--- config.mk ---
export PLATFORM = asap7
export DESIGN_NAME = u_test_circuit
export DESIGN_NICKNAME = d
export VERILOG_FILES = /design/src/rtl/u_pkg.sv /design/src/rtl/u_sng.sv /design/src/rtl/u_test_circuit.sv
export SDC_FILE = /design/constraint.sdc
export NUM_CORES = 1
export LEC_CHECK = 0
export ABC_AREA = 1
export BUFFER_PORTS_ARGS = -buffer_cell BUFx3_ASAP7_75t_R
export CAP_MARGIN = 20
export CORE_AREA = 1 1 5.1 5.3
export CORNER = TC
export CTS_BUF_LIST = BUFx4_ASAP7_75t_R BUFx8_ASAP7_75t_R
export DETAILED_ROUTE_END_ITERATION = 12
export DIE_AREA = 0 0 6.1 6.3
export GPL_ROUTABILITY_DRIVEN = 0
export PLACE_DENSITY = 0.49
export RECOVER_POWER = 100
export SYNTH_ARGS = -nofsm -noshare
export SYNTH_HDL_FRONTEND = slang
export SYNTH_SLANG_ARGS = --single-unit
--- constraint.sdc ---
# times in ps, capacitances in fF
create_clock -name clock -period 220 [get_ports clock]
set_clock_uncertainty 5 [all_clocks]
set_input_delay 22 -clock clock [delete_from_list [all_inputs] [get_ports clock]]
set_output_delay 22 -clock clock [all_outputs]
set_load 1 [all_outputs]
--- src/rtl/u_pkg.sv ---
// Shared constants and helpers for the unary multiplier test block.
package u_pkg;

    localparam int unsigned WIDTH = 7;
    localparam int unsigned A_DEFAULT = 96;
    localparam int unsigned B_DEFAULT = 64;

    // Reverse all WIDTH bits of a counter value (low-discrepancy sequence index).
    function automatic logic [WIDTH-1:0] bitrev(input logic [WIDTH-1:0] v);
        logic [WIDTH-1:0] r;
        r = '0;
        for (int i = 0; i < int'(WIDTH); i++) begin
            r[i] = v[int'(WIDTH) - 1 - i];
        end
        return r;
    endfunction

endpackage

--- src/rtl/u_sng.sv ---
// Stochastic number generator: compares the shared counter (optionally
// bit-reversed) against a constant, giving VALUE ones per 2^WIDTH cycles.
module u_sng #(
    parameter int unsigned WIDTH   = u_pkg::WIDTH,
    parameter int unsigned VALUE   = 0,
    parameter bit          REVERSE = 1'b0
) (
    input  logic [WIDTH-1:0] cnt,
    output logic             bit_c
);

    logic [WIDTH-1:0] key;

    if (VALUE > (64'd1 << WIDTH)) begin : g_range_err
        $error("u_sng: VALUE %0d exceeds 2^%0d", VALUE, WIDTH);
    end

    if (!REVERSE) begin : g_direct
        assign key = cnt;
    end else if (WIDTH == u_pkg::WIDTH) begin : g_rev_pkg
        assign key = u_pkg::bitrev(cnt);
    end else begin : g_rev_gen
        always_comb begin
            key = '0;
            for (int i = 0; i < int'(WIDTH); i++) begin
                key[i] = cnt[int'(WIDTH) - 1 - i];
            end
        end
    end

    // Compare one bit wider so VALUE = 2^WIDTH yields a constant 1.
    assign bit_c = ({1'b0, key} < (WIDTH+1)'(VALUE));

endmodule

--- src/rtl/u_test_circuit.sv ---
// Unary multiplier test block: two SNGs on a shared free-running counter,
// ANDed into a registered product bitstream.
module u_test_circuit #(
    parameter int unsigned WIDTH = u_pkg::WIDTH,
    parameter int unsigned A_VAL = u_pkg::A_DEFAULT,
    parameter int unsigned B_VAL = u_pkg::B_DEFAULT
) (
    input  logic clock,
    input  logic reset,
    output logic io_out
);

    logic [WIDTH-1:0] cnt;
    logic             a_c;
    logic             b_c;

    // Shared period counter; wraps naturally at 2^WIDTH.
    always_ff @(posedge clock or posedge reset) begin
        if (reset) begin
            cnt <= '0;
        end else begin
            cnt <= cnt + WIDTH'(1);
        end
    end

    u_sng #(
        .WIDTH  (WIDTH),
        .VALUE  (A_VAL),
        .REVERSE(1'b0)
    ) u_sng_a (
        .cnt  (cnt),
        .bit_c(a_c)
    );

    u_sng #(
        .WIDTH  (WIDTH),
        .VALUE  (B_VAL),
        .REVERSE(1'b1)
    ) u_sng_b (
        .cnt  (cnt),
        .bit_c(b_c)
    );

    always_ff @(posedge clock or posedge reset) begin
        if (reset) begin
            io_out <= 1'b0;
        end else begin
            io_out <= a_c & b_c;
        end
    end

endmodule

--- asap7_excerpts/config.mk ---
# From asap7/config.mk (excerpt)
# A value set with ?= is a default, which the design's own settings replace.
export DONT_USE_CELLS          = *x1p*_ASAP7* *xp*_ASAP7*
export DONT_USE_CELLS          += SDF* ICG*
export IO_PLACER_H             ?= M4
export IO_PLACER_V             ?= M5
export MIN_ROUTING_LAYER       ?= M2
export MIN_CLK_ROUTING_LAYER   ?= M4
export MAX_ROUTING_LAYER       ?= M7
--- asap7_excerpts/tech.lef ---
# From asap7/lef/asap7_tech_1x_201209.lef (excerpt)
LAYER M2
  TYPE ROUTING ;
  DIRECTION HORIZONTAL ;
  WIDTH 0.018 ;
  PITCH 0.045 0.036 ;
END M2
LAYER M3
  TYPE ROUTING ;
  DIRECTION VERTICAL ;
  PITCH 0.036 ;
  WIDTH 0.018 ;
END M3
LAYER M4
  TYPE ROUTING ;
  DIRECTION HORIZONTAL ;
  PITCH 0.048 ;
  WIDTH 0.024 ;
END M4
LAYER M5
  TYPE ROUTING ;
  DIRECTION VERTICAL ;
  PITCH 0.048 ;
  WIDTH 0.024 ;
END M5
LAYER M6
  TYPE ROUTING ;
  DIRECTION HORIZONTAL ;
  PITCH 0.064 ;
  WIDTH 0.032 ;
END M6
LAYER M7
  TYPE ROUTING ;
  DIRECTION VERTICAL ;
  PITCH 0.064 ;
  WIDTH 0.032 ;
  TYPE ROUTING ;
  DIRECTION VERTICAL ;
END M7
# From asap7/lef/asap7sc7p5t_28_R_1x_220121a.lef (excerpt)
SITE asap7sc7p5t
  CLASS CORE ;
  SIZE 0.054 BY 0.270 ;
END asap7sc7p5t
--- asap7_excerpts/setRC.tcl ---
# From asap7/setRC.tcl (excerpt)
# kohm/um and fF/um, for estimates until the routed wires are extracted.
set_layer_rc -layer M2 -resistance 4.62311E-02 -capacitance 1.84542E-01
set_layer_rc -layer M3 -resistance 3.63251E-02 -capacitance 1.53955E-01
set_layer_rc -layer M4 -resistance 2.03083E-02 -capacitance 1.89434E-01
set_layer_rc -layer M5 -resistance 1.93005E-02 -capacitance 1.71593E-01
set_layer_rc -layer M6 -resistance 1.18619E-02 -capacitance 1.76146E-01
set_layer_rc -layer M7 -resistance 1.25311E-02 -capacitance 1.47030E-01
set_wire_rc -signal -resistance 3.23151E-02 -capacitance 1.73323E-01
set_wire_rc -clock -resistance 5.13971E-02 -capacitance 1.44549E-01
--- asap7_excerpts/cells.lib ---
/* Excerpt of the cell library that the flow read, with its values unchanged. Cells: for some kinds
   of gate, the type with the most total area after synthesis. It also covers part of the worst
   setup path after synthesis. Delay tables are given for some arcs of that path, cut to the rows
   and columns near its slews and loads. Of an arc's conditions, only those that set its delay on
   the path are kept. Units and nominal conditions, the same in each file, are given once.
   Everything else is left out. */
/* asap7/lib/NLDM/asap7sc7p5t_INVBUF_RVT_TT_nldm_220122.lib.gz */
library (asap7sc7p5t_INVBUF_RVT_TT_nldm_211120) {
  delay_model : table_lookup;
  capacitive_load_unit (1,ff);
  leakage_power_unit : "1pW";
  time_unit : "1ps";
  voltage_unit : "1V";
  nom_temperature : 25;
  nom_voltage : 0.7;
  operating_conditions (PVT_0P7V_25C) {
    process : 1;
    temperature : 25;
    voltage : 0.7;
  }
  cell (INVx1_ASAP7_75t_R) {
    area : 0.04374;
    leakage_power () {
      value : 51.1588;
    }
    pin (Y) {
      direction : output;
      function : "!A";
    }
    pin (A) {
      direction : input;
      capacitance : 0.619928;
    }
  }
}
/* asap7/lib/NLDM/asap7sc7p5t_SEQ_RVT_TT_nldm_220123.lib */
library (asap7sc7p5t_SEQ_RVT_TT_nldm_220123) {
  lu_table_template (delay_template_7x7) {
    variable_1 : input_net_transition;
    variable_2 : total_output_net_capacitance;
  }
  cell (DFFASRHQNx1_ASAP7_75t_R) {
    area : 0.37908;
    leakage_power () {
      value : 288.555;
    }
    pin (QN) {
      direction : output;
      function : "IQN";
      timing () {
        related_pin : "CLK";
        timing_sense : non_unate;
        timing_type : rising_edge;
        cell_rise (delay_template_7x7) {
          index_1 ("5, 10, 20");
          index_2 ("2.88, 5.76");
          values ( \
            "65.0016, 79.1087", \
            "66.7304, 80.8384", \
            "70.0939, 84.197" \
          );
        }
      }
    }
    pin (CLK) {
      direction : input;
      capacitance : 0.462899;
    }
    pin (D) {
      direction : input;
      capacitance : 0.561679;
    }
    pin (RESETN) {
      direction : input;
      capacitance : 0.73979;
    }
    pin (SETN) {
      direction : input;
      capacitance : 1.07945;
    }
    ff (IQN,IQNN) {
      clear : "!SETN";
      clocked_on : "CLK";
      next_state : "!D";
      preset : "!RESETN";
    }
  }
}
/* asap7/lib/NLDM/asap7sc7p5t_SIMPLE_RVT_TT_nldm_211120.lib.gz */
library (asap7sc7p5t_SIMPLE_RVT_TT_nldm_211120) {
  lu_table_template (delay_template_7x7_x1) {
    variable_1 : input_net_transition;
    variable_2 : total_output_net_capacitance;
  }
  cell (NAND3x1_ASAP7_75t_R) {
    area : 0.16038;
    leakage_power () {
      value : 116.986;
    }
    pin (Y) {
      direction : output;
      function : "(!A) + (!B) + (!C)";
      timing () {
        related_pin : "A";
        timing_sense : negative_unate;
        timing_type : combinational;
        cell_rise (delay_template_7x7_x1) {
          index_1 ("20, 40");
          index_2 ("0.72, 1.44, 2.88");
          values ( \
            "14.7133, 18.0417, 23.9237", \
            "19.5648, 24.0707, 31.2752" \
          );
        }
      }
    }
    pin (A) {
      direction : input;
      capacitance : 1.29358;
    }
    pin (B) {
      direction : input;
      capacitance : 1.26033;
    }
    pin (C) {
      direction : input;
      capacitance : 1.208;
    }
  }
  cell (NOR2x1_ASAP7_75t_R) {
    area : 0.08748;
    leakage_power () {
      value : 82.0628;
    }
    pin (Y) {
      direction : output;
      function : "(!A * !B)";
    }
    pin (A) {
      direction : input;
      capacitance : 1.00136;
    }
    pin (B) {
      direction : input;
      capacitance : 1.01718;
    }
  }
  cell (NOR2x2_ASAP7_75t_R) {
    area : 0.1458;
    pin (Y) {
      direction : output;
      function : "(!A * !B)";
      timing () {
        related_pin : "A";
        timing_sense : negative_unate;
        timing_type : combinational;
        cell_fall (delay_template_7x7_x1) {
          index_1 ("20, 40, 80, 160");
          index_2 ("1.44, 2.88, 5.76");
          values ( \
            "13.5865, 16.426, 21.2654", \
            "18.053, 21.9103, 27.9938", \
            "24.284, 29.2631, 37.7358", \
            "32.8852, 39.7277, 51.1371" \
          );
        }
      }
    }
    pin (A) {
      direction : input;
      capacitance : 1.93079;
    }
    pin (B) {
      direction : input;
      capacitance : 2.05083;
    }
  }
  cell (XOR2x1_ASAP7_75t_R) {
    area : 0.17496;
    pin (Y) {
      direction : output;
      function : "(A * !B) + (!A * B)";
      timing () {
        related_pin : "A";
        timing_sense : positive_unate;
        timing_type : combinational;
        when : "!B";
        cell_rise (delay_template_7x7_x1) {
          index_1 ("10, 20, 40");
          index_2 ("0.72, 1.44");
          values ( \
            "18.8994, 21.9904", \
            "22.1141, 25.1742", \
            "26.7859, 29.843" \
          );
        }
      }
    }
    pin (A) {
      direction : input;
      capacitance : 1.519;
    }
    pin (B) {
      direction : input;
      capacitance : 1.52258;
    }
  }
  cell (XOR2x2_ASAP7_75t_R) {
    area : 0.16038;
    leakage_power () {
      value : 239.295;
    }
    pin (Y) {
      direction : output;
      function : "(A * !B) + (!A * B)";
    }
    pin (A) {
      direction : input;
      capacitance : 0.920837;
    }
    pin (B) {
      direction : input;
      capacitance : 0.972031;
    }
  }
}
Yosys cells after proc, flatten, opt, wreduce, memory -nomap -nowiden
Cells that the tools add are included.
- bitwise gates (word level): 1
- add/subtract/negate cells: 1
- $lt $le $gt $ge: 2
- operators with widths (operator ; count):
    $lt A7 B7 Y1 const B ; 2
    $add A7 B1 Y7 const B ; 1
    $and A1 B1 Y1 ; 1
- word-level logic and storage cells: 6
- input port bits: 2
- flip-flop bits (word level): 8
- output and inout port bits: 1

Logic depth before layout (Yosys ltp)
- word-level depth: 2
- depth in mapped cells: 3

Modules after synthesis
Synthesis repeated with hierarchy kept, for this count alone.
- cell total of the unflattened synthesis: 34
- area, all modules: 5.599 µm²
- by module, submodules not included (module ; cells each ; instances ; area each (µm²)):
    u_test_circuit ; 32 ; 1 ; 5.380
    u_sng (u_sng_a) ; 1 ; 1 ; 0.146
    u_sng (u_sng_b) ; 1 ; 1 ; 0.073

Least setup slack after synthesis
Ideal clock, no wire load.
- path type: register -> register
- from: register cnt[0]
- to: register cnt[5]
- path buffers: 0
- path slack: 45.3 ps
- stages on the path, launching flop included: 4
- clock period less this slack: 174.7 ps
- data required time: 189.1 ps
- setup time: 25.9 ps
- arrival time: 143.8 ps
- path through: DFFASRHQNx1 -> NOR2x2 -> NAND3x1 -> XOR2x1
- word-level cells in the longest chain between the ends: 1
- ends and longest elaborated chain (what ; RTL line ; RTL):
    from (decl) ; u_test_circuit.sv:13 ; logic [WIDTH-1:0] cnt;
    from (signal assigned) ; u_test_circuit.sv:22 ; cnt <= cnt + WIDTH'(1);
    $add A7 B1 Y7 ; u_test_circuit.sv:22 ;
Every way passes these cells.

Worst setup path in the final report
Ends and elaborated chain as after synthesis.

Use of the excerpt's cells after synthesis
- instances and area (library cell ; count ; total area (µm²)):
    DFFASRHQNx1 ; 8 ; 3.033
    XOR2x2 ; 3 ; 0.481
    XOR2x1 ; 2 ; 0.350
    NAND3x1 ; 2 ; 0.321
    INVx1 ; 4 ; 0.175
    NOR2x1 ; 2 ; 0.175
    NOR2x2 ; 1 ; 0.146
    types not in the excerpt (5) ; 5 ; 0.408
    all cells ; 27 ; 5.088

Cell delays on the worst setup path before layout
Ideal clock, no wire load.
- path type: register -> register
- launch clock arrival: 0.0 ps
- arcs (library cell ; arc ; transitions ; slew at the input (ps) ; load capacitance (fF) ; arc delay (ps)):
    DFFASRHQNx1 ; CLK to QN ; rise to rise ; 0.0 ; 3.84 ; 68.0
    NOR2x2 ; A to Y ; rise to fall ; 47.3 ; 5.05 ; 28.1
    NAND3x1 ; A to Y ; fall to rise ; 30.3 ; 2.00 ; 23.7
    XOR2x1 ; A to Y ; rise to rise ; 31.1 ; 0.56 ; 24.0
- arrival time: 143.8 ps
- data required time: 189.1 ps
- path slack: 45.3 ps

==> results.sh <==
export IMPL_grt_max_degree=9
export IMPL_synth_top_cells_by_count="DFFASRHQNx1 (8), INVx1 (4), XOR2x2 (3)"
export IMPL_path_class="reg2reg"
export IMPL_io_buffers=2
export IMPL_rsz0062_at_grt="false"
export IMPL_relSlewSlack_pct=79.2
export IMPL_grt_use_total_pct=2.74
export IMPL_syn_area_sq_um=5.09
export IMPL_min_period_over_period_pct=85.4
export IMPL_fp_dieH_um=6.30
export IMPL_tightest_slew_ps=66.5
export IMPL_power_w=0.0000724
export IMPL_endpoint_kind="flop"
export IMPL_yosysMostFrequentCell="DFFASRHQNx1"
export IMPL_cts_made_buffers=3
export IMPL_die_width_um=6.10
export IMPL_finalNetCount=45
export IMPL_fin_hold_ws_ps=17.9
export IMPL_area_growth_synth_to_final_pct=33.8
export IMPL_hold_viol_final=0
export IMPL_pwr_density_cell_nw_per_um2=10600
export IMPL_setup_worst_path_end="cnt[5]"
export IMPL_synth_seq_cells=8
export IMPL_clk_path_buf_depth=2
export IMPL_synthCells=27
export IMPL_start_util_pct=31.0
export IMPL_synth_largest_area_cell="DFFASRHQNx1"
export IMPL_start_kind="flop"
export IMPL_postRouteAntennaNets=0
export IMPL_hold_path_class="in2async"
export IMPL_worst_r2r_path_depth=3
export IMPL_cp_required_ps=243
export IMPL_tritoncts="built"
export IMPL_cts_root_buffer="BUFx4"
export IMPL_setup_violations=0
export IMPL_avgRoutedWirePerCell_um=0.944
export IMPL_cts_clk_slew_worst_paths_ps=13
export IMPL_vdd_drop_max_uv=2110
export IMPL_vias=258
export IMPL_num_rows=15
export IMPL_drt_pass1_iterations=2
export IMPL_viasPerCell=3.63
export IMPL_final_util_pct=41.5
export IMPL_grt_overflow=0
export IMPL_timing_final_max_slew_violations=0
export IMPL_rr_endpoint="cnt[5]"
export IMPL_drcViolationCount=0
export IMPL_diodes=0
export IMPL_crit_start="cnt[0]"
export IMPL_grt_pass1_vias=290
export IMPL_timing_rr_start="cnt[0]"
export IMPL_syn_avg_cell_area_sq_um=0.188
export IMPL_dp_hpwl_um=51.2
export IMPL_synth_top_area_share_pct=59.6
export IMPL_drv_cap=0
export IMPL_synth_top_flop_cell="DFFASRHQNx1"
export IMPL_core_sq_um=16.4
export IMPL_path_max_fanout=5
export IMPL_outcome="finished clean"
export IMPL_die_area_sq_um=38.4
export IMPL_final_layout_size_suffix_gt1_share_pct=29.3
export IMPL_leakagePower_nw=4.39
export IMPL_ys_seq_area_share_pct=59.6
export IMPL_postCtsSetupRepairBufs=0
export IMPL_min_period_ps=188
export IMPL_cts_max_level=1
export IMPL_ys_top_cells_by_area="DFFASRHQNx1 (60%), XOR2x2 (9.5%), XOR2x1 (6.9%), NAND3x1 (6.3%), INVx1 (3.4%)"
export IMPL_grt_pass1_wl_um=120
export IMPL_cp_arrival_ps=211
export IMPL_dr_first_iter_drc_count=1
export IMPL_insertion_delay_ps=46
export IMPL_synth_cell_types=12
export IMPL_fin_tns_setup_ps=0
export IMPL_cts_sink_count=8
export IMPL_postRouteWirelength_um=67
export IMPL_ys_warn_count=1
export IMPL_timing_fmax_mhz=5320
export IMPL_final_cells=71
export IMPL_boundaryPins=3
export IMPL_async_flop_share_pct=100
export IMPL_r2r_slack_ps=32
export IMPL_placed_cells=66
-- worst max-delay path: stages (launching register included) --
cell and delay (ps):
DFFASRHQNx1 69, NOR2x1 38, NAND3x1 31, XOR2x1 26
-- report_power, final --
part	total (W)	switching [W]	internal, W	leakage (nW)
sequential	0.0000310	0	0.0000310	1.43
combinational	0.00000274	0.00000201	0.000000729	2.61
clock	0.0000386	0.0000143	0.0000244	0.358
-- cells in the final DEF, fill, tap and decap left out --
master / instances
TIEHIx1: 8
AND2x2: 1
BUFx4: 3
DFFASRHQNx1: 8
BUFx2: 4
OA21x2: 1
INVx1: 4
AO21x1: 1
NAND2x1: 1
NAND3x1: 2
XOR2x2: 3
XOR2x1: 2
NOR2x1: 3
-- per-layer routing --
metal | routed length (um) | vias up | track usage, %
M1 | - | 98 | -
M2 | 23 | 146 | 5.09
M3 | 34 | 8 | 4.64
M4 | 4 | 6 | 1.49
M5 | 4 | 0 | 2.50
M6 | 0 | 0 | 0
M7 | 0 | - | 0
-- cell families (layout without fill, tap and decap cells) --
kind of cell / after synthesis / in the layout / synth area share (%)
flip-flops: 8 / 8 / 59.6
AND/OR/NAND/NOR: 7 / 7 / 16.0
XOR/XNOR: 5 / 5 / 16.3
buffers and inverters: 4 / 11 / 3.44
AO/OA/AOI/OAI: 2 / 2 / 3.72
other: 1 / 8 / 0.860
-- registers in the layout, summed over array words and instances, names as in the netlist --
name	count
cnt	7
io_out	1
-- timing repair --
item | CTS | global route
endpoints found under the hold margin | 8 | 0
gates resized for setup | 0 | 0
hold buffers | 2 | 0
-- through the flow --
| stage | instance area (sq um) | setup slack [ps] |
|---|---|---|
| 2_1_floorplan | 5.39 | 45.3 |
| 3_3_place_gp | 6.44 | 38.6 |
| 3_5_place_dp | 6.44 | 33.6 |
| 4_1_cts | 6.90 | 38.1 |
| 5_1_grt | 6.81 | 24.7 |
| 6_report | 6.81 | 32.1 |
-- cell type report --
type | count | area [sq um]
inverters | 4 | 0.175
tie cells | 8 | 0.350
well taps | 30 | 0.875
multi-input cells | 14 | 1.78
fillers | 85 | 9.59
repair buffers | 4 | 0.292
flip-flops and latches | 8 | 3.03
clock buffers | 3 | 0.306
-- how the worst min path moves through the flow --
stage,start,to,slack (ps),cells past startpoint
2_1_floorplan,reset,cnt[0],13,1
3_3_place_gp,reset,cnt[1],31,2
3_5_place_dp,reset,io_out,32,2
4_1_cts,reset,io_out,17,4
5_1_grt,reset,cnt[1],20,4
6_report,reset,io_out,18,4
No activity file was read; power rests on OpenSTA's default activity.
